--- src/rtl/pmem_line_responder_pkg.sv ---
// Shared LC-3b memory types plus line-responder state and beat constants.
package lc3b_types;

    typedef logic [15:0]  lc3b_pmem_addr;
    typedef logic [127:0] lc3b_pmem_line;
    typedef logic [15:0]  lc3b_word;

    typedef enum logic [1:0] {
        IDLE     = 2'd0,
        RD_BURST = 2'd1,
        WR_BURST = 2'd2,
        RESP     = 2'd3
    } pmem_resp_state_t;

    localparam int unsigned PMEM_BEATS  = 8;
    localparam int unsigned PMEM_BEAT_W = 3;
    localparam int unsigned PMEM_TAG_W  = 12;

    // Byte address of one 16-bit beat within a line.
    function automatic lc3b_pmem_addr pmem_beat_addr(input logic [PMEM_TAG_W-1:0]  tag,
                                                     input logic [PMEM_BEAT_W-1:0] beat);
        return {tag, beat, 1'b0};
    endfunction

endpackage

--- src/rtl/pmem_line_responder_beat_buffer.sv ---
// Line register for the responder: parallel snapshot load, indexed beat write and beat select.
module pmem_beat_buffer
    import lc3b_types::*;
#(
    parameter int unsigned WORD_W = 16,
    parameter int unsigned LINE_W = 128
) (
    input  logic                                clk,
    input  logic                                rst_n,
    input  logic                                load_i,
    input  logic [LINE_W-1:0]                   load_line_i,
    input  logic                                beat_we_i,
    input  logic [$clog2(LINE_W/WORD_W)-1:0]    beat_idx_i,
    input  logic [WORD_W-1:0]                   beat_wdata_i,
    output logic [LINE_W-1:0]                   line_next_o,
    output logic [WORD_W-1:0]                   beat_rdata_o
);

    localparam int unsigned BEATS = LINE_W / WORD_W;
    localparam int unsigned IDX_W = $clog2(BEATS);

    logic [LINE_W-1:0] line_q;
    logic [LINE_W-1:0] line_d;

    always_comb begin
        line_d = line_q;
        if (load_i) begin
            line_d = load_line_i;
        end else if (beat_we_i) begin
            for (int unsigned i = 0; i < BEATS; i++) begin
                if (beat_idx_i == IDX_W'(i)) begin
                    line_d[i*WORD_W +: WORD_W] = beat_wdata_i;
                end
            end
        end
    end

    always_comb begin
        beat_rdata_o = '0;
        for (int unsigned i = 0; i < BEATS; i++) begin
            if (beat_idx_i == IDX_W'(i)) begin
                beat_rdata_o = line_q[i*WORD_W +: WORD_W];
            end
        end
    end

    always_ff @(posedge clk or negedge rst_n) begin
        if (!rst_n) begin
            line_q <= '0;
        end else begin
            line_q <= line_d;
        end
    end

    // Exposes the post-update line so a completing read can capture its final beat.
    assign line_next_o = line_d;

endmodule

--- src/rtl/pmem_line_responder.sv ---
// Cache pmem line responder: services 128-bit line reads/writes as 8-beat 16-bit SRAM bursts.
// Optional macro PMEM_LAST_LINE_EN keeps the last read line to answer repeat reads without a burst.
module pmem_line_responder
    import lc3b_types::*;
#(
    parameter int unsigned WORD_W = 16,
    parameter int unsigned LINE_W = 128
) (
    input  logic              clk,
    input  logic              rst_n,
    input  logic              pmem_read,
    input  logic              pmem_write,
    input  logic [15:0]       pmem_address,
    input  logic [LINE_W-1:0] pmem_wdata,
    output logic [LINE_W-1:0] pmem_rdata,
    output logic              pmem_resp,
    output logic              sram_req,
    output logic              sram_we,
    output logic [15:0]       sram_addr,
    output logic [WORD_W-1:0] sram_wdata,
    input  logic [WORD_W-1:0] sram_rdata,
    input  logic              sram_ack
);

    pmem_resp_state_t        state_q, state_d;
    logic [PMEM_BEAT_W-1:0]  beat_q, beat_d;
    logic [PMEM_TAG_W-1:0]   line_q, line_d;
    logic [LINE_W-1:0]       rdata_q, rdata_d;

    logic                    buf_load;
    logic                    buf_beat_we;
    logic [LINE_W-1:0]       buf_line_next;
    logic [WORD_W-1:0]       buf_beat_rdata;
    logic                    last_beat;

    logic                    unused_addr_bits;
    assign unused_addr_bits = ^pmem_address[3:0];

    assign last_beat = (beat_q == '1) && sram_ack;

`ifdef PMEM_LAST_LINE_EN
    logic                    valid_q;
    logic [PMEM_TAG_W-1:0]   tag_q;
    logic [LINE_W-1:0]       hold_q;
    logic                    hit;

    assign hit = valid_q && (tag_q == pmem_address[15:4]);
`endif

    always_comb begin
        state_d     = state_q;
        beat_d      = beat_q;
        line_d      = line_q;
        rdata_d     = rdata_q;
        buf_load    = 1'b0;
        buf_beat_we = 1'b0;
        case (state_q)
            IDLE: begin
                if (pmem_write) begin
                    line_d   = pmem_address[15:4];
                    buf_load = 1'b1;
                    beat_d   = '0;
                    state_d  = WR_BURST;
                end else if (pmem_read) begin
                    line_d  = pmem_address[15:4];
                    beat_d  = '0;
                    state_d = RD_BURST;
`ifdef PMEM_LAST_LINE_EN
                    if (hit) begin
                        rdata_d = hold_q;
                        state_d = RESP;
                    end
`endif
                end
            end
            RD_BURST: begin
                if (sram_ack) begin
                    buf_beat_we = 1'b1;
                    beat_d      = beat_q + 1'b1;
                    if (last_beat) begin
                        rdata_d = buf_line_next;
                        state_d = RESP;
                    end
                end
            end
            WR_BURST: begin
                if (sram_ack) begin
                    beat_d = beat_q + 1'b1;
                    if (last_beat) begin
                        state_d = RESP;
                    end
                end
            end
            RESP:    state_d = IDLE;
            default: state_d = IDLE;
        endcase
    end

    always_ff @(posedge clk or negedge rst_n) begin
        if (!rst_n) begin
            state_q <= IDLE;
            beat_q  <= '0;
            line_q  <= '0;
            rdata_q <= '0;
        end else begin
            state_q <= state_d;
            beat_q  <= beat_d;
            line_q  <= line_d;
            rdata_q <= rdata_d;
        end
    end

`ifdef PMEM_LAST_LINE_EN
    // The held copy tracks the line buffer after a read, and the write snapshot on a tag match.
    always_ff @(posedge clk or negedge rst_n) begin
        if (!rst_n) begin
            valid_q <= 1'b0;
            tag_q   <= '0;
            hold_q  <= '0;
        end else if (state_q == RD_BURST && last_beat) begin
            valid_q <= 1'b1;
            tag_q   <= line_q;
            hold_q  <= buf_line_next;
        end else if (state_q == WR_BURST && last_beat && valid_q && tag_q == line_q) begin
            hold_q  <= buf_line_next;
        end
    end
`endif

    pmem_beat_buffer #(
        .WORD_W (WORD_W),
        .LINE_W (LINE_W)
    ) u_beat_buffer (
        .clk          (clk),
        .rst_n        (rst_n),
        .load_i       (buf_load),
        .load_line_i  (pmem_wdata),
        .beat_we_i    (buf_beat_we),
        .beat_idx_i   (beat_q),
        .beat_wdata_i (sram_rdata),
        .line_next_o  (buf_line_next),
        .beat_rdata_o (buf_beat_rdata)
    );

    assign pmem_rdata = rdata_q;
    assign pmem_resp  = (state_q == RESP);
    assign sram_req   = (state_q == RD_BURST) || (state_q == WR_BURST);
    assign sram_we    = (state_q == WR_BURST);
    assign sram_addr  = pmem_beat_addr(line_q, beat_q);
    assign sram_wdata = buf_beat_rdata;

endmodule

--- config.mk ---
export PLATFORM = ihp-sg13g2
export DESIGN_NAME = pmem_line_responder
export DESIGN_NICKNAME = d
export VERILOG_FILES = /design/src/rtl/pmem_line_responder_pkg.sv /design/src/rtl/pmem_line_responder_beat_buffer.sv /design/src/rtl/pmem_line_responder.sv
export SDC_FILE = /design/constraint.sdc
export NUM_CORES = 1
export LEC_CHECK = 0
export BUFFER_PORTS_ARGS = -buffer_cell sg13g2_buf_2
export CAP_MARGIN = 20
export CORE_MARGIN = 35
export CORE_UTILIZATION = 55
export CTS_BUF_LIST = sg13g2_buf_8 sg13g2_buf_16
export CTS_CLUSTER_DIAMETER = 30
export CTS_CLUSTER_SIZE = 6
export DETAILED_ROUTE_END_ITERATION = 8
export GPL_TIMING_DRIVEN = 0
export PLACE_DENSITY = 0.9
export SYNTH_ARGS = -nofsm -noshare
export SYNTH_HDL_FRONTEND = slang
export SYNTH_SLANG_ARGS = --single-unit
--- constraint.sdc ---
create_clock -name clk -period 1.7 [get_ports clk]
set_input_delay 0.255 -clock clk [delete_from_list [all_inputs] [get_ports clk]]
set_output_delay 0.255 -clock clk [all_outputs]
set_load 0.005 [all_outputs]
--- ihp-sg13g2_excerpts/config.mk ---
# Some lines of ihp-sg13g2/config.mk
# A value set with ?= is a default, which the design's own settings replace.
export DONT_USE_CELLS += \
sg13g2_lgcp_1 \
sg13g2_sighold \
sg13g2_slgcp_1 \
sg13g2_dfrbp_2
export CORE_MARGIN ?= 17.5
export PLACE_DENSITY ?= 0.65
export MIN_ROUTING_LAYER    ?= Metal2
export MAX_ROUTING_LAYER    ?= Metal5
--- ihp-sg13g2_excerpts/tech.lef ---
# Some lines of ihp-sg13g2/lef/sg13g2_tech.lef
LAYER Metal2
  TYPE ROUTING ;
  DIRECTION VERTICAL ;
  PITCH 0.48 ;
  WIDTH 0.20 ;
END Metal2
LAYER Metal3
  TYPE ROUTING ;
  DIRECTION HORIZONTAL ;
  PITCH 0.42 ;
  WIDTH 0.20 ;
END Metal3
LAYER Metal4
  TYPE ROUTING ;
  DIRECTION VERTICAL ;
  PITCH 0.48 ;
  WIDTH 0.20 ;
END Metal4
LAYER Metal5
  TYPE ROUTING ;
  DIRECTION HORIZONTAL ;
  PITCH 0.42 ;
  WIDTH 0.20 ;
END Metal5
# Some lines of ihp-sg13g2/lef/sg13g2_stdcell.lef
SITE CoreSite
  CLASS CORE ;
  SIZE 0.48 BY 3.78 ;
END CoreSite
--- ihp-sg13g2_excerpts/setRC.tcl ---
# Some lines of ihp-sg13g2/setRC.tcl
# kohm/um and pF/um, for estimates until the routed wires are extracted.
set_layer_rc -layer Metal2 -resistance 2.53519E-03 -capacitance 1.69121E-04
set_layer_rc -layer Metal3 -resistance 1.54329E-03 -capacitance 1.82832E-04
set_layer_rc -layer Metal4 -resistance 6.31424E-04 -capacitance 1.66454E-04
set_layer_rc -layer Metal5 -resistance 6.84051E-04 -capacitance 8.57431E-05
set_wire_rc -signal -resistance 2.07259E-03 -capacitance 1.73072E-04
set_wire_rc -clock -resistance 2.48603E-03 -capacitance 1.44812E-04
--- ihp-sg13g2_excerpts/cells.lib ---
/* An excerpt, not the whole library; the values are those that the flow read. It holds, for a
   selection of cell families, the type with the most total area after synthesis of the first run.
   Some cells of the worst setup path after synthesis of the first run are included. Delay tables
   are given for some arcs of that path. Other cells, attributes and tables are omitted. */
/* ihp-sg13g2/lib/sg13g2_stdcell_typ_1p20V_25C.lib */
library (sg13g2_stdcell_typ_1p20V_25C) {
  delay_model : table_lookup;
  capacitive_load_unit (1,pf);
  leakage_power_unit : "1pW";
  time_unit : "1ns";
  voltage_unit : "1V";
  input_threshold_pct_fall : 50;
  input_threshold_pct_rise : 50;
  nom_temperature : 25;
  nom_voltage : 1.2;
  output_threshold_pct_fall : 50;
  output_threshold_pct_rise : 50;
  slew_lower_threshold_pct_fall : 20;
  slew_lower_threshold_pct_rise : 20;
  slew_upper_threshold_pct_fall : 80;
  slew_upper_threshold_pct_rise : 80;
  operating_conditions (sg13g2_stdcell_typ_1p20V_25C) {
    process : 1;
    temperature : 25;
    voltage : 1.2;
  }
  lu_table_template (TIMING_DELAY_7x7ds1) {
    variable_1 : input_net_transition;
    variable_2 : total_output_net_capacitance;
  }
  cell (sg13g2_a21oi_1) {
    area : 9.072;
    cell_leakage_power : 114.477;
    pin (Y) {
      direction : "output";
      function : "!((A1*A2)+B1)";
      max_capacitance : 0.3;
    }
    pin (A1) {
      direction : "input";
      capacitance : 0.00301392;
    }
    pin (A2) {
      direction : "input";
      capacitance : 0.00304949;
    }
    pin (B1) {
      direction : "input";
      capacitance : 0.00287829;
    }
  }
  cell (sg13g2_and2_1) {
    area : 9.072;
    cell_leakage_power : 137.61;
    pin (X) {
      direction : "output";
      function : "(A*B)";
      max_capacitance : 0.3;
    }
    pin (A) {
      direction : "input";
      capacitance : 0.00254256;
    }
    pin (B) {
      direction : "input";
      capacitance : 0.00253612;
    }
  }
  cell (sg13g2_buf_4) {
    area : 14.5152;
    pin (X) {
      direction : "output";
      function : "A";
      max_capacitance : 1.2;
      timing () {
        related_pin : "A";
        timing_sense : positive_unate;
        timing_type : combinational;
        cell_rise (TIMING_DELAY_7x7ds1) {
          index_1 ("0.0186, 0.0966, 0.174, 0.3294, 0.6408, 1.263, 2.5074");
          index_2 ("0.001, 0.0936, 0.156, 0.2592, 0.432, 0.72, 1.2");
          values ( \
            "0.0708627, 0.146472, 0.190494, 0.262318, 0.382614, 0.582578, 0.915767", \
            "0.112562, 0.189354, 0.233147, 0.305124, 0.425221, 0.625319, 0.958699", \
            "0.142069, 0.221334, 0.264958, 0.336668, 0.456993, 0.657009, 0.989728", \
            "0.186016, 0.270647, 0.313167, 0.384914, 0.504516, 0.704125, 1.03711", \
            "0.250398, 0.343617, 0.387176, 0.458528, 0.576566, 0.774763, 1.10751", \
            "0.343592, 0.452729, 0.497676, 0.567669, 0.685707, 0.882699, 1.21466", \
            "0.476174, 0.609273, 0.659483, 0.731131, 0.84833, 1.04444, 1.3752" \
          );
        }
      }
    }
    pin (A) {
      direction : "input";
      capacitance : 0.00370215;
    }
  }
  cell (sg13g2_dfrbpq_1) {
    area : 48.9888;
    cell_leakage_power : 510.516;
    pin (Q) {
      direction : "output";
      function : "IQ";
      max_capacitance : 0.3;
    }
    pin (CLK) {
      direction : "input";
      capacitance : 0.00276968;
    }
    pin (D) {
      direction : "input";
      capacitance : 0.00141962;
    }
    pin (RESET_B) {
      direction : "input";
      capacitance : 0.00508666;
    }
    ff (IQ,IQN) {
      clear : "RESET_B'";
      clocked_on : "CLK";
      next_state : "D";
    }
  }
  cell (sg13g2_mux2_1) {
    area : 18.144;
    cell_leakage_power : 246.339;
    pin (X) {
      direction : "output";
      function : "(!S*A0)+(S*A1)";
      max_capacitance : 0.3;
      timing () {
        related_pin : "A0";
        timing_sense : positive_unate;
        timing_type : combinational;
        cell_fall (TIMING_DELAY_7x7ds1) {
          index_1 ("0.0186, 0.0966, 0.174, 0.3294, 0.6408, 1.263, 2.5074");
          index_2 ("0.001, 0.0234, 0.039, 0.0648, 0.108, 0.18, 0.3");
          values ( \
            "0.0971854, 0.171616, 0.209093, 0.267538, 0.363944, 0.523848, 0.790087", \
            "0.128783, 0.204304, 0.241968, 0.300432, 0.396833, 0.557041, 0.823281", \
            "0.152721, 0.23051, 0.268471, 0.327405, 0.423886, 0.583899, 0.850116", \
            "0.188436, 0.271403, 0.310242, 0.369712, 0.466601, 0.626813, 0.893201", \
            "0.238917, 0.332161, 0.371955, 0.432103, 0.529344, 0.689808, 0.956511", \
            "0.307178, 0.415934, 0.45792, 0.520382, 0.617178, 0.778138, 1.04525", \
            "0.401057, 0.532151, 0.580746, 0.646987, 0.747363, 0.908586, 1.17439" \
          );
        }
      }
    }
    pin (A0) {
      direction : "input";
      capacitance : 0.00278055;
    }
    pin (A1) {
      direction : "input";
      capacitance : 0.00288461;
    }
    pin (S) {
      direction : "input";
      capacitance : 0.00505031;
    }
  }
}
======== Use of the excerpt's cells after synthesis of the first run ========
cells by type
  library cell      count  area of all instances (µm²)
  dfrbpq_1          273    13373.9
  mux2_1            176    3193.3
  a21oi_1           164    1487.8
  and2_1            73     662.3
  buf_4             25     362.9
  other types (24)  439    4756.9
  total             1150   23837.1

======== Worst setup path after synthesis of the first run, arc by arc ========
Ideal clock, no wire load.
launch
  path kind ............................... reg2out
  launch clock arrival .................... 0.0000 ns
arc by arc
  library cell  arc       edges         input slew (ns)  fanout  load (pF)  arc delay (ns)  arrival at the output (ns)
  dfrbpq_1      CLK to Q  rise to rise  0.0000           2       0.0137     0.1843          0.1843
  buf_8         A to X    rise to rise  0.0659           8       0.0348     0.0922          0.2765
  buf_2         A to X    rise to rise  0.0327           10      0.0569     0.1474          0.4239
  buf_4         A to X    rise to rise  0.1246           10      0.0911     0.1989          0.6227
  mux4_1        S0 to X   rise to fall  0.1058           1       0.0027     0.2437          0.8664
  mux2_1        A0 to X   fall to fall  0.0402           1       0.0050     0.1193          0.9857
at the end point
  arrival ................................. 0.9857 ns
  required time ........................... 1.4450 ns
  path slack .............................. 0.4593 ns

==> impl_metrics.toml, run 1 <==
[run_status]
status = "complete, but fails checks"
violations = "fanout limit, setup timing"

[clock_network]
cts_tree = "built"
cts_buffers = 93
clockRootBuffer = "buf_8"
clk_path_buf_depth = 3
cts_sinks = 273
clk_latency_ns = 0.42
clkTransAtPathRegs_ns = 0.02
cts-htree-levels = 4

[global_route]
groute.usage.overall_pct = 15.5
grt_pass1_vias = 13368
grt_pass1_wl_um = 129000
grt_max_degree = 17
grt_remaining_overflow = 0
antenna_found_initial = 0

[worst_setup_path]
crit_path_frequent_cell = "buf_16"
criticalPathCategory = "flip-flop to output pin"
required_ns = 1.44
crit_path_cell_trace = "buf_16, buf_16, buf_16, buf_1, buf_16, inv_8, a21oi_2, or3_1, nand3_1, buf_2"
arrival_ns = 1.69
critPathTopFamily = "buffers and inverters"
worstPathMaxFanout = 7
slowest_delay_ns = 0.23
slowest_stage = "dfrbpq_2"
critPathLaunchType = "flip-flop"
crit_buf_inv = 7
worstSetupEndpointType = "output pin"

[power_and_ir_drop]
power_frac_comb_pct = 30.8
intPower_mw = 27.5
power_frac_seq_pct = 37.7
p_switching_mw = 11.6
power_switching_share_pct = 29.6
irDropWorstVdd_v = 0.0144
powerDensity_mw_per_mm2 = 1110
pwr-share-clk_pct = 31.5
p_leak_nw = 924

[placement]
dp.cells = 1590
port_buffers = 306
hpwl_um = 62800
routabilityCongestion = 0.601

[die]
io_pins = 328
start_util_pct = 56.2
dieHeight_um = 278
dieWidth_um = 278
taps = 0
coreArea_mm2 = 0.0424
design.die.area_mm2 = 0.0774
rows = 54

[min_path]
hp-class = "primary input to flip-flop"

[sta]
finalWorstSetupSlack_ns = -0.240
min_period_over_period_pct = 114
finalSetupViolCount = 134
hold_violations = 0
timing.final.crit_period_ns = 1.94
fin_tns_setup_ns = -7.42
max_freq_mhz = 515
rsz0062_at_grt = "yes"
tightestPinTransition_ns = 0.420
drv_fanout = 1
skew_ns = 0.0165
maxSlewViolCount = 0
relSlewSlack_pct = 83.3

[detailed_routing]
vias = 15213
antenna_left = 0
dr_wl_metal3_um = 40600
first_iter_violations = 2662
totalWireLength_um = 107000
drcViolationCount = 0
route.layer.metal2.wl_um = 42800
dr.pass1.iters = 6
wl_metal4_um = 21200
vias_per_cell = 8.28
routedWlPerCell_um = 58.4

[final_layout]
mostFrequentLayoutCells = "buf_2, dfrbpq_1, mux2_1"
layout-drive-gt1-share_pct = 36.1
syn_to_final_growth_pct = 48.1
final_core_util_pct = 83.2
nNetsFinal = 1952
stdcell_count = 1837
final_common_cell = "buf_2"
antenna_cells = 0

[synth]
synth_seq_cells = 273
ys_seq_area_share_pct = 56.1
avgSynthCellArea_um2 = 20.7
syn_nets = 1315
synthDistinctLibCells = 29
yosys_warnings = 1
synth_area_mm2 = 0.0238
synthCells = 1150

[job]
drv_cap = 0
-- layout make-up --
class | instances | area (um^2)
sequential | 273 | 13400
buffer | 116 | 1730
clock inverter | 35 | 247
multi-input combinational | 675 | 8670
tie | 1 | 7.26
fill | 1095 | 7130
clock buffer | 110 | 4680
timing repair buffer | 544 | 6110
inverter | 83 | 466
-- cell families (layout without fill, tap and decap cells) --
logic type | Yosys count | count (layout) | share of synthesized area, %
compound gates | 285 | 285 | 13.0
xor+xnor | 1 | 1 | 0.0609
buf+inv | 201 | 888 | 7.80
flops | 273 | 273 | 56.1
mux | 192 | 192 | 16.0
other cells | 1 | 1 | 0.0304
simple gates | 197 | 197 | 7.00
-- worst reg2reg max path: cells and delay by family, from the launching register on --
family | cells | stage delay [ns]
buf+inv | 7 | 0.95
compound gates | 2 | 0.31
flops | 1 | 0.18
simple gates | 2 | 0.26
-- repair_timing --
action	in CTS	in global routing
setup buffers	19	52
endpoints found under the setup margin	236	225
hold buffers	20	15
pin swaps	26	45
gates resized for setup	124	130
hold endpoints to repair	20	15
-- sequential cells by signal, indices dropped and copies added (netlist names) --
register / cells
u_beat_buffer.line_q: 128
beat_q: 3
state_q: 2
pmem_rdata: 128
line_q: 12
-- power by group through the flow --
stage	registers [mW]	clock network [mW]	logic, mW
2_1_floorplan	13.7	0	4.81
5_1_grt	14.8	12.5	12.4
4_1_cts	14.4	12.0	10.0
3_5_place_dp	14.3	0	8.75
3_3_place_gp	14.3	0	8.25
6_report	14.7	12.3	12.1
-- through the flow --
stage / total power [mW] / setup WS (ns) / instance area [um^2] / hold WS (ns)
after floorplan: 18.5 / 0.459 / 23800 / 0.289
after global placement: 22.5 / -2.02 / 26600 / 0.290
after detailed placement: 23.0 / -0.732 / 27600 / 0.293
after CTS: 36.4 / -0.113 / 33800 / 0.000765
after global routing: 39.6 / -0.325 / 35300 / -0.00575
final: 39.1 / -0.240 / 35300 / 0.0341
-- synthesized netlist by cell type --
library cell / number / share of area [%]
buf_4: 25 / 1.5
nor2_1: 84 / 2.6
tielo: 1 / 0.030
buf_1: 33 / 1.0
o21ai_1: 15 / 0.57
a22oi_1: 12 / 0.55
and2_1: 73 / 2.8
and3_1: 4 / 0.21
nor2b_1: 5 / 0.19
mux2_1: 176 / 13
dfrbpq_1: 273 / 56
buf_8: 13 / 1.3
xor2_1: 1 / 0.061
nand2_1: 4 / 0.12
nor2b_2: 4 / 0.21
a21oi_1: 164 / 6.2
nand2b_1: 5 / 0.19
a221oi_1: 89 / 5.4
buf_16: 2 / 0.38
inv_1: 83 / 1.9
nand3_1: 11 / 0.42
a21o_1: 5 / 0.27
nand3b_1: 1 / 0.053
mux4_1: 16 / 2.6
or2_1: 2 / 0.076
nand4_1: 2 / 0.091
or3_1: 1 / 0.053
nor2_2: 1 / 0.046
buf_2: 45 / 1.7
-- path summary, 6_finish.rpt --
kind	from	end	slack, ns	depth (start not counted)
worst min register to register	pmem_rdata[19]$_DFFE_PN0P_	pmem_rdata[19]$_DFFE_PN0P_	0.30	2
worst max-delay path	beat_q[1]$_DFFE_PN0P_	sram_wdata[8]	-0.24	10
worst max register to register	state_q[1]$_DFFE_PN0P_	u_beat_buffer.line_q[29]$_DFF_PN0_	-0.17	11
max in group asynchronous	rst_n	pmem_rdata[45]$_DFFE_PN0P_	0.43	6
worst min-delay path	pmem_wdata[22]	u_beat_buffer.line_q[22]$_DFF_PN0_	0.03	3
min in group asynchronous	rst_n	pmem_rdata[39]$_DFFE_PN0P_	0.48	3
-- metal layers --
layer | GRT usage (%) | part of all wire, % | vias up
Metal3 | 22.5 | 38 | 1879
Metal5 | 0.156 | 2.5 | -
Metal1 | - | - | 5650
Metal4 | 6.04 | 20 | 425
Metal2 | 35.4 | 40 | 7259
(Power assumes the default switching activity.)
==> inputs of run 2 (changes only) <==
ABC_AREA = 1   (was not set)
PLACE_DENSITY = 0.89   (was 0.9)
==> run 2 against run 1 <==
The run still ends with fanout limit, setup timing unresolved. Synthesized cell count is 32% higher. Critical endpoint is now sram_wdata[15]. Total power down 12%. Global-route usage decreased by 0.29 points. Largest cell class unchanged. Largest power group unchanged. Utilization down 4.9 points.
==> impl_metrics.toml, run 2 <==
[detailed_routing]
vias = 16325
routedWlPerCell_um = 47.2
totalWireLength_um = 102000
vias_per_cell = 7.54
first_iter_violations = 2192
antenna_left = 0
dr.pass1.iters = 5
drcViolationCount = 0

[worst_setup_path]
crit_buf_inv = 5
worstSetupEndpointType = "output pin"
slowest_stage = "nand3_1"
arrival_ns = 1.67
criticalPathCategory = "flip-flop to output pin"
crit_path_cell_trace = "buf_8, nand2_2, nor2_2, buf_1, buf_2, inv_4, nor2b_2, nor4_2, nand3_1, buf_2"
worstReg2RegStart = "state_q[1]$_DFFE_PN0P_"
worstPathMaxFanout = 8
critPathTopFamily = "simple AND/OR/NAND/NOR gates"
rrSetupSlack_ns = -0.13
crit_start = "beat_q[1]$_DFFE_PN0P_"
required_ns = 1.44
critPathLaunchType = "flip-flop"
crit_path_frequent_cell = "buf_2"
slowest_delay_ns = 0.22

[clock_network]
clkTransAtPathRegs_ns = 0.02
cts_sinks = 273
cts_buffers = 87
clk_path_buf_depth = 3
clockRootBuffer = "buf_8"
cts-htree-levels = 4
clk_latency_ns = 0.41
cts_tree = "built"

[global_route]
grt_remaining_overflow = 0
groute.usage.overall_pct = 15.3
grt_max_degree = 17
grt_pass1_vias = 14959
grt_pass1_wl_um = 133000
antenna_found_initial = 0

[placement]
routabilityCongestion = 0.611
port_buffers = 306
hpwl_um = 65300

[min_path]
hp-class = "primary input to flip-flop"
hold_path.startpoint = "pmem_wdata[125]"

[synth]
avgSynthCellArea_um2 = 16.2
yosys-top-cells-area = "dfrbpq_1, nand2_1, nand3_1"
yosysTopAreaCellShare_pct = 54.2
synth_seq_cells = 273
syn_nets = 1688
ys_seq_area_share_pct = 54.2
yosys_warnings = 1
synthTopCellsByCount = "nand2_1, nand3_1, dfrbpq_1"
synthCells = 1523
netlist.top_cell.by_area = "dfrbpq_1"
yosysMostFrequentCell = "nand2_1"
synth_area_mm2 = 0.0247
synthDistinctLibCells = 29
yosys_most_used_dff = "dfrbpq_1"

[run_status]
violations = "fanout limit, setup timing"
status = "complete, but fails checks"

[final_layout]
nNetsFinal = 2276
antenna_cells = 0
syn_to_final_growth_pct = 39.5
final.fill_count = 1450
final_core_util_pct = 78.3
layout-drive-gt1-share_pct = 28.6
mostFrequentLayoutCells = "nand2_1, buf_2, nand3_1"
final_common_cell = "nand2_1"

[job]
drv_cap = 0

[sta]
finalWorstSetupSlack_ns = -0.220
relSlewSlack_pct = 82.6
drv_fanout = 1
fin_tns_setup_ns = -5.35
min_period_over_period_pct = 113
finalSetupViolCount = 88
skew_ns = 0.0126
maxSlewViolCount = 0
hold_violations = 0
rsz0062_at_grt = "yes"
tightestPinTransition_ns = 0.435
timing.final.crit_period_ns = 1.92
max_freq_mhz = 521

[die]
start_util_pct = 56.1
coreArea_mm2 = 0.0440
dieHeight_um = 282
io_pins = 328
dieWidth_um = 282
taps = 0
design.die.area_mm2 = 0.0795
rows = 55

[power_and_ir_drop]
p_total_mw = 34.5
p_leak_nw = 1000
powerDensity_mw_per_mm2 = 1000
irDropWorstVdd_v = 0.0192
-- run 2: changes by cell type after synthesis, moves of 16 or more --
cell      previous run  this run
nand2_1              4       423
a221oi_1            89         0
a21oi_1            164        16
nand2b_1             5       113
mux2_1             176        12
nor2_1              84         5
nand3_1             11       280
and2_1              73       113
mux4_1              16         0
a22oi_1             12        63
inv_1               83         6
-- run 2: final timing paths --
check	end	cells after the start
setup / recovery	sram_wdata[15]	10
max in group asynchronous	pmem_rdata[18]$_DFFE_PN0P_	6
hold / removal	u_beat_buffer.line_q[125]$_DFF_PN0_	3
hold reg to reg	pmem_rdata[77]$_DFFE_PN0P_	2
setup reg to reg	pmem_rdata[105]$_DFFE_PN0P_	12
min in group asynchronous	u_beat_buffer.line_q[67]$_DFF_PN0_	3
-- run 2: where the power goes --
part	internal [mW]	switching, mW
registers	12.5	1.57
clock network	8.74	3.32
logic	3.48	4.90
-- run 2: per-layer routing --
layer / vias to the layer above / routed length, um / track usage [%]
Metal4: 277 / 20800 / 6.08
Metal5: - / 1550 / 0.158
Metal3: 2066 / 40600 / 22.7
Metal1: 6511 / - / -
Metal2: 7471 / 39200 / 33.8
-- run 2: cell type report --
cell class | instances | area, um^2 | area share, %
inverter | 13 | 136 | 0.395
buffer | 108 | 1420 | 4.13
clock buffer | 107 | 4610 | 13.4
sequential | 273 | 13400 | 38.8
multi-input combinational | 1121 | 9860 | 28.6
tie | 1 | 7.26 | 0.0211
clock inverter | 36 | 249 | 0.722
timing repair buffer | 506 | 4780 | 13.9
-- run 2: worst min-delay path, stage by stage --
cell and delay (ns):
buf_2 0.06, nand2_1 0.05, o21ai_1 0.06
-- run 2: cells by family (layout without fill, tap and decap cells) --
logic type                after synthesis  count (layout)  share of synthesized area, %
muxes                                  12              12                         0.882
xor gates and xnor gates                1               1                        0.0588
DFF                                   273             273                          54.2
AOI/OAI and AO/OA                     118             118                          5.04
and+or+nand+nor                       990             990                          33.8
other                                   1               1                        0.0294
buffers and inverters                 128             770                          6.05
-- run 2: through the flow --
stage	cell area, um^2	hold WS [ns]	setup WS [ns]	instances
after detailed placement	28500	0.283	-0.572	1966
after floorplan	24700	0.278	0.578	1523
after global routing	34400	0.00824	-0.242	2165
after CTS	34000	0.00162	-0.106	2137
after global placement	27500	0.282	-1.98	1829
final	34400	0.0482	-0.220	2165
-- run 2: repair_timing --
action | in CTS | in global routing
hold buffers | 3 | 2
endpoints found under the hold margin | 3 | 2
setup buffers | 32 | 29
gates resized for setup | 75 | 52
endpoints found under the setup margin | 167 | 193
pin swaps | 35 | 34
==> inputs of run 3 (changes only) <==
CORE_UTILIZATION = 43   (was 55)
PLACE_DENSITY = 0.73   (was 0.89)
==> run 3 against run 2 <==
Die area is 21% higher. The flow still finishes with violations (fanout limit, setup timing). Fmax is 1.1% lower. Sequential share of layout area fell by 0.38 points.
==> impl_metrics.toml, run 3 (synthesized netlist as in run 2, its figures left out) <==
[run_status]
status = "complete, but fails checks"
violations = "fanout limit, setup timing"

[die]
rows = 62
design.die.area_mm2 = 0.0959
coreArea_mm2 = 0.0561
dieHeight_um = 310
io_pins = 328
start_util_pct = 44.0
taps = 0
dieWidth_um = 310

[job]
drv_cap = 0

[sta]
min_period_over_period_pct = 114
timing.final.crit_period_ns = 1.94
holdWs_ns = 0.0320
finalWorstSetupSlack_ns = -0.241
maxSlewViolCount = 0
hold_violations = 0
drv_fanout = 1
max_freq_mhz = 515
skew_ns = 0.00662
relSlewSlack_pct = 82.5
tightestPinTransition_ns = 0.438
rsz0062_at_grt = "yes"
finalSetupViolCount = 32
fin_tns_setup_ns = -2.68

[detailed_routing]
top_layer_used = "Metal5"
vias_per_cell = 6.54
first_iter_violations = 1579
vias = 14239
routedWlPerCell_um = 41.1
totalWireLength_um = 89400
dr.pass1.iters = 5
antenna_left = 0
wl_metal4_um = 9840
drcViolationCount = 0
dr_wl_metal3_um = 40300
route.layer.metal2.wl_um = 38600

[power_and_ir_drop]
p_leak_nw = 1670
powerDensity_mw_per_mm2 = 960
p_total_mw = 33.4
irDropWorstVdd_v = 0.0174

[min_path]
hp-class = "primary input to flip-flop"
whs_endpoint = "u_beat_buffer.line_q[116]$_DFF_PN0_"
hold_path.startpoint = "pmem_wdata[116]"
min_path_cells = 3

[worst_setup_path]
reg2reg_to = "pmem_rdata[106]$_DFFE_PN0P_"
critPathLaunchType = "flip-flop"
worstSetupEndpointType = "output pin"
worstPathMaxFanout = 8
worstReg2RegStart = "beat_q[1]$_DFFE_PN0P_"
rrSetupSlack_ns = -0.03
arrival_ns = 1.69
reg2reg_depth = 14
required_ns = 1.44
criticalPathCategory = "flip-flop to output pin"

[clock_network]
cts_tree = "built"
clkTransAtPathRegs_ns = 0.02
clk_latency_ns = 0.40
cts-htree-levels = 4
clk_path_buf_depth = 3
cts_sinks = 273
clockRootBuffer = "buf_8"
cts_buffers = 94

[global_route]
grt_pass1_wl_um = 122000
grt_remaining_overflow = 0
grt_pass1_vias = 13825
grt_max_degree = 17
antenna_found_initial = 0
groute.usage.overall_pct = 11.6

[final_layout]
nNetsFinal = 2292
final_area_mm2 = 0.0348
syn_to_final_growth_pct = 40.9
layout-drive-gt1-share_pct = 29.3
stdcell_count = 2178
final_core_util_pct = 62.0
mostFrequentLayoutCells = "nand2_1, buf_2, nand3_1"
antenna_cells = 0
final_common_cell = "nand2_1"

[placement]
placed_area_mm2 = 0.0285
dp.cells = 1965
port_buffers = 306
routabilityCongestion = 0.603
hpwl_um = 68400
place_ws_ns = -0.600
[run 3: critical path: stages, from the launching register on]
cell and delay, ns:
dfrbpq_2 0.19, buf_8 0.09, buf_1 0.09, nor3_2 0.07, buf_8 0.10, buf_8 0.08
buf_8 0.08, a22oi_1 0.17, nand4_1 0.27, buf_2 0.15
[run 3: how the worst max path moves through the flow]
stage / from / to / slack, ns / cells after the start
after floorplan: beat_q[0]$_DFFE_PN0P_ / sram_wdata[12] / 0.58 / 7
after global placement: rst_n / pmem_rdata[86]$_DFFE_PN0P_ / -2.14 / 1
after detailed placement: beat_q[2]$_DFFE_PN0P_ / pmem_rdata[80]$_DFFE_PN0P_ / -0.60 / 13
after CTS: beat_q[0]$_DFFE_PN0P_ / sram_wdata[14] / -0.17 / 10
after global routing: beat_q[0]$_DFFE_PN0P_ / sram_wdata[6] / -0.27 / 10
final: beat_q[0]$_DFFE_PN0P_ / sram_wdata[7] / -0.24 / 9
[run 3: final cells by class]
class	count	area [um^2]
Fill cell	2740	21300
Sequential cell	273	13400
Multi-Input combinational cell	1121	9850
Timing Repair Buffer	515	5100
Clock buffer	105	4570
Buffer	108	1460
Clock inverter	42	303
Inverter	13	131
Tie cell	1	7.26
[run 3: what timing repair did]
action	4_1_cts	5_1_grt
setup buffers	56	18
pin swaps	34	27
resized for setup	89	66
hold buffers	2	2
endpoints found under the hold margin	2	2
setup endpoints to repair	161	193
[run 3: routing by layer]
metal | GRT usage, % | up-vias
Metal2 | 25.9 | 6627
Metal4 | 2.25 | 64
Metal1 | - | 6566
Metal3 | 19.1 | 982
Metal5 | 0.0913 | -
[run 3: where the power goes]
| group | internal (mW) | total (mW) | switching (mW) |
|---|---|---|---|
| logic | 3.57 | 7.76 | 4.19 |
| clock network | 8.67 | 11.8 | 3.11 |
| registers | 12.5 | 13.9 | 1.38 |
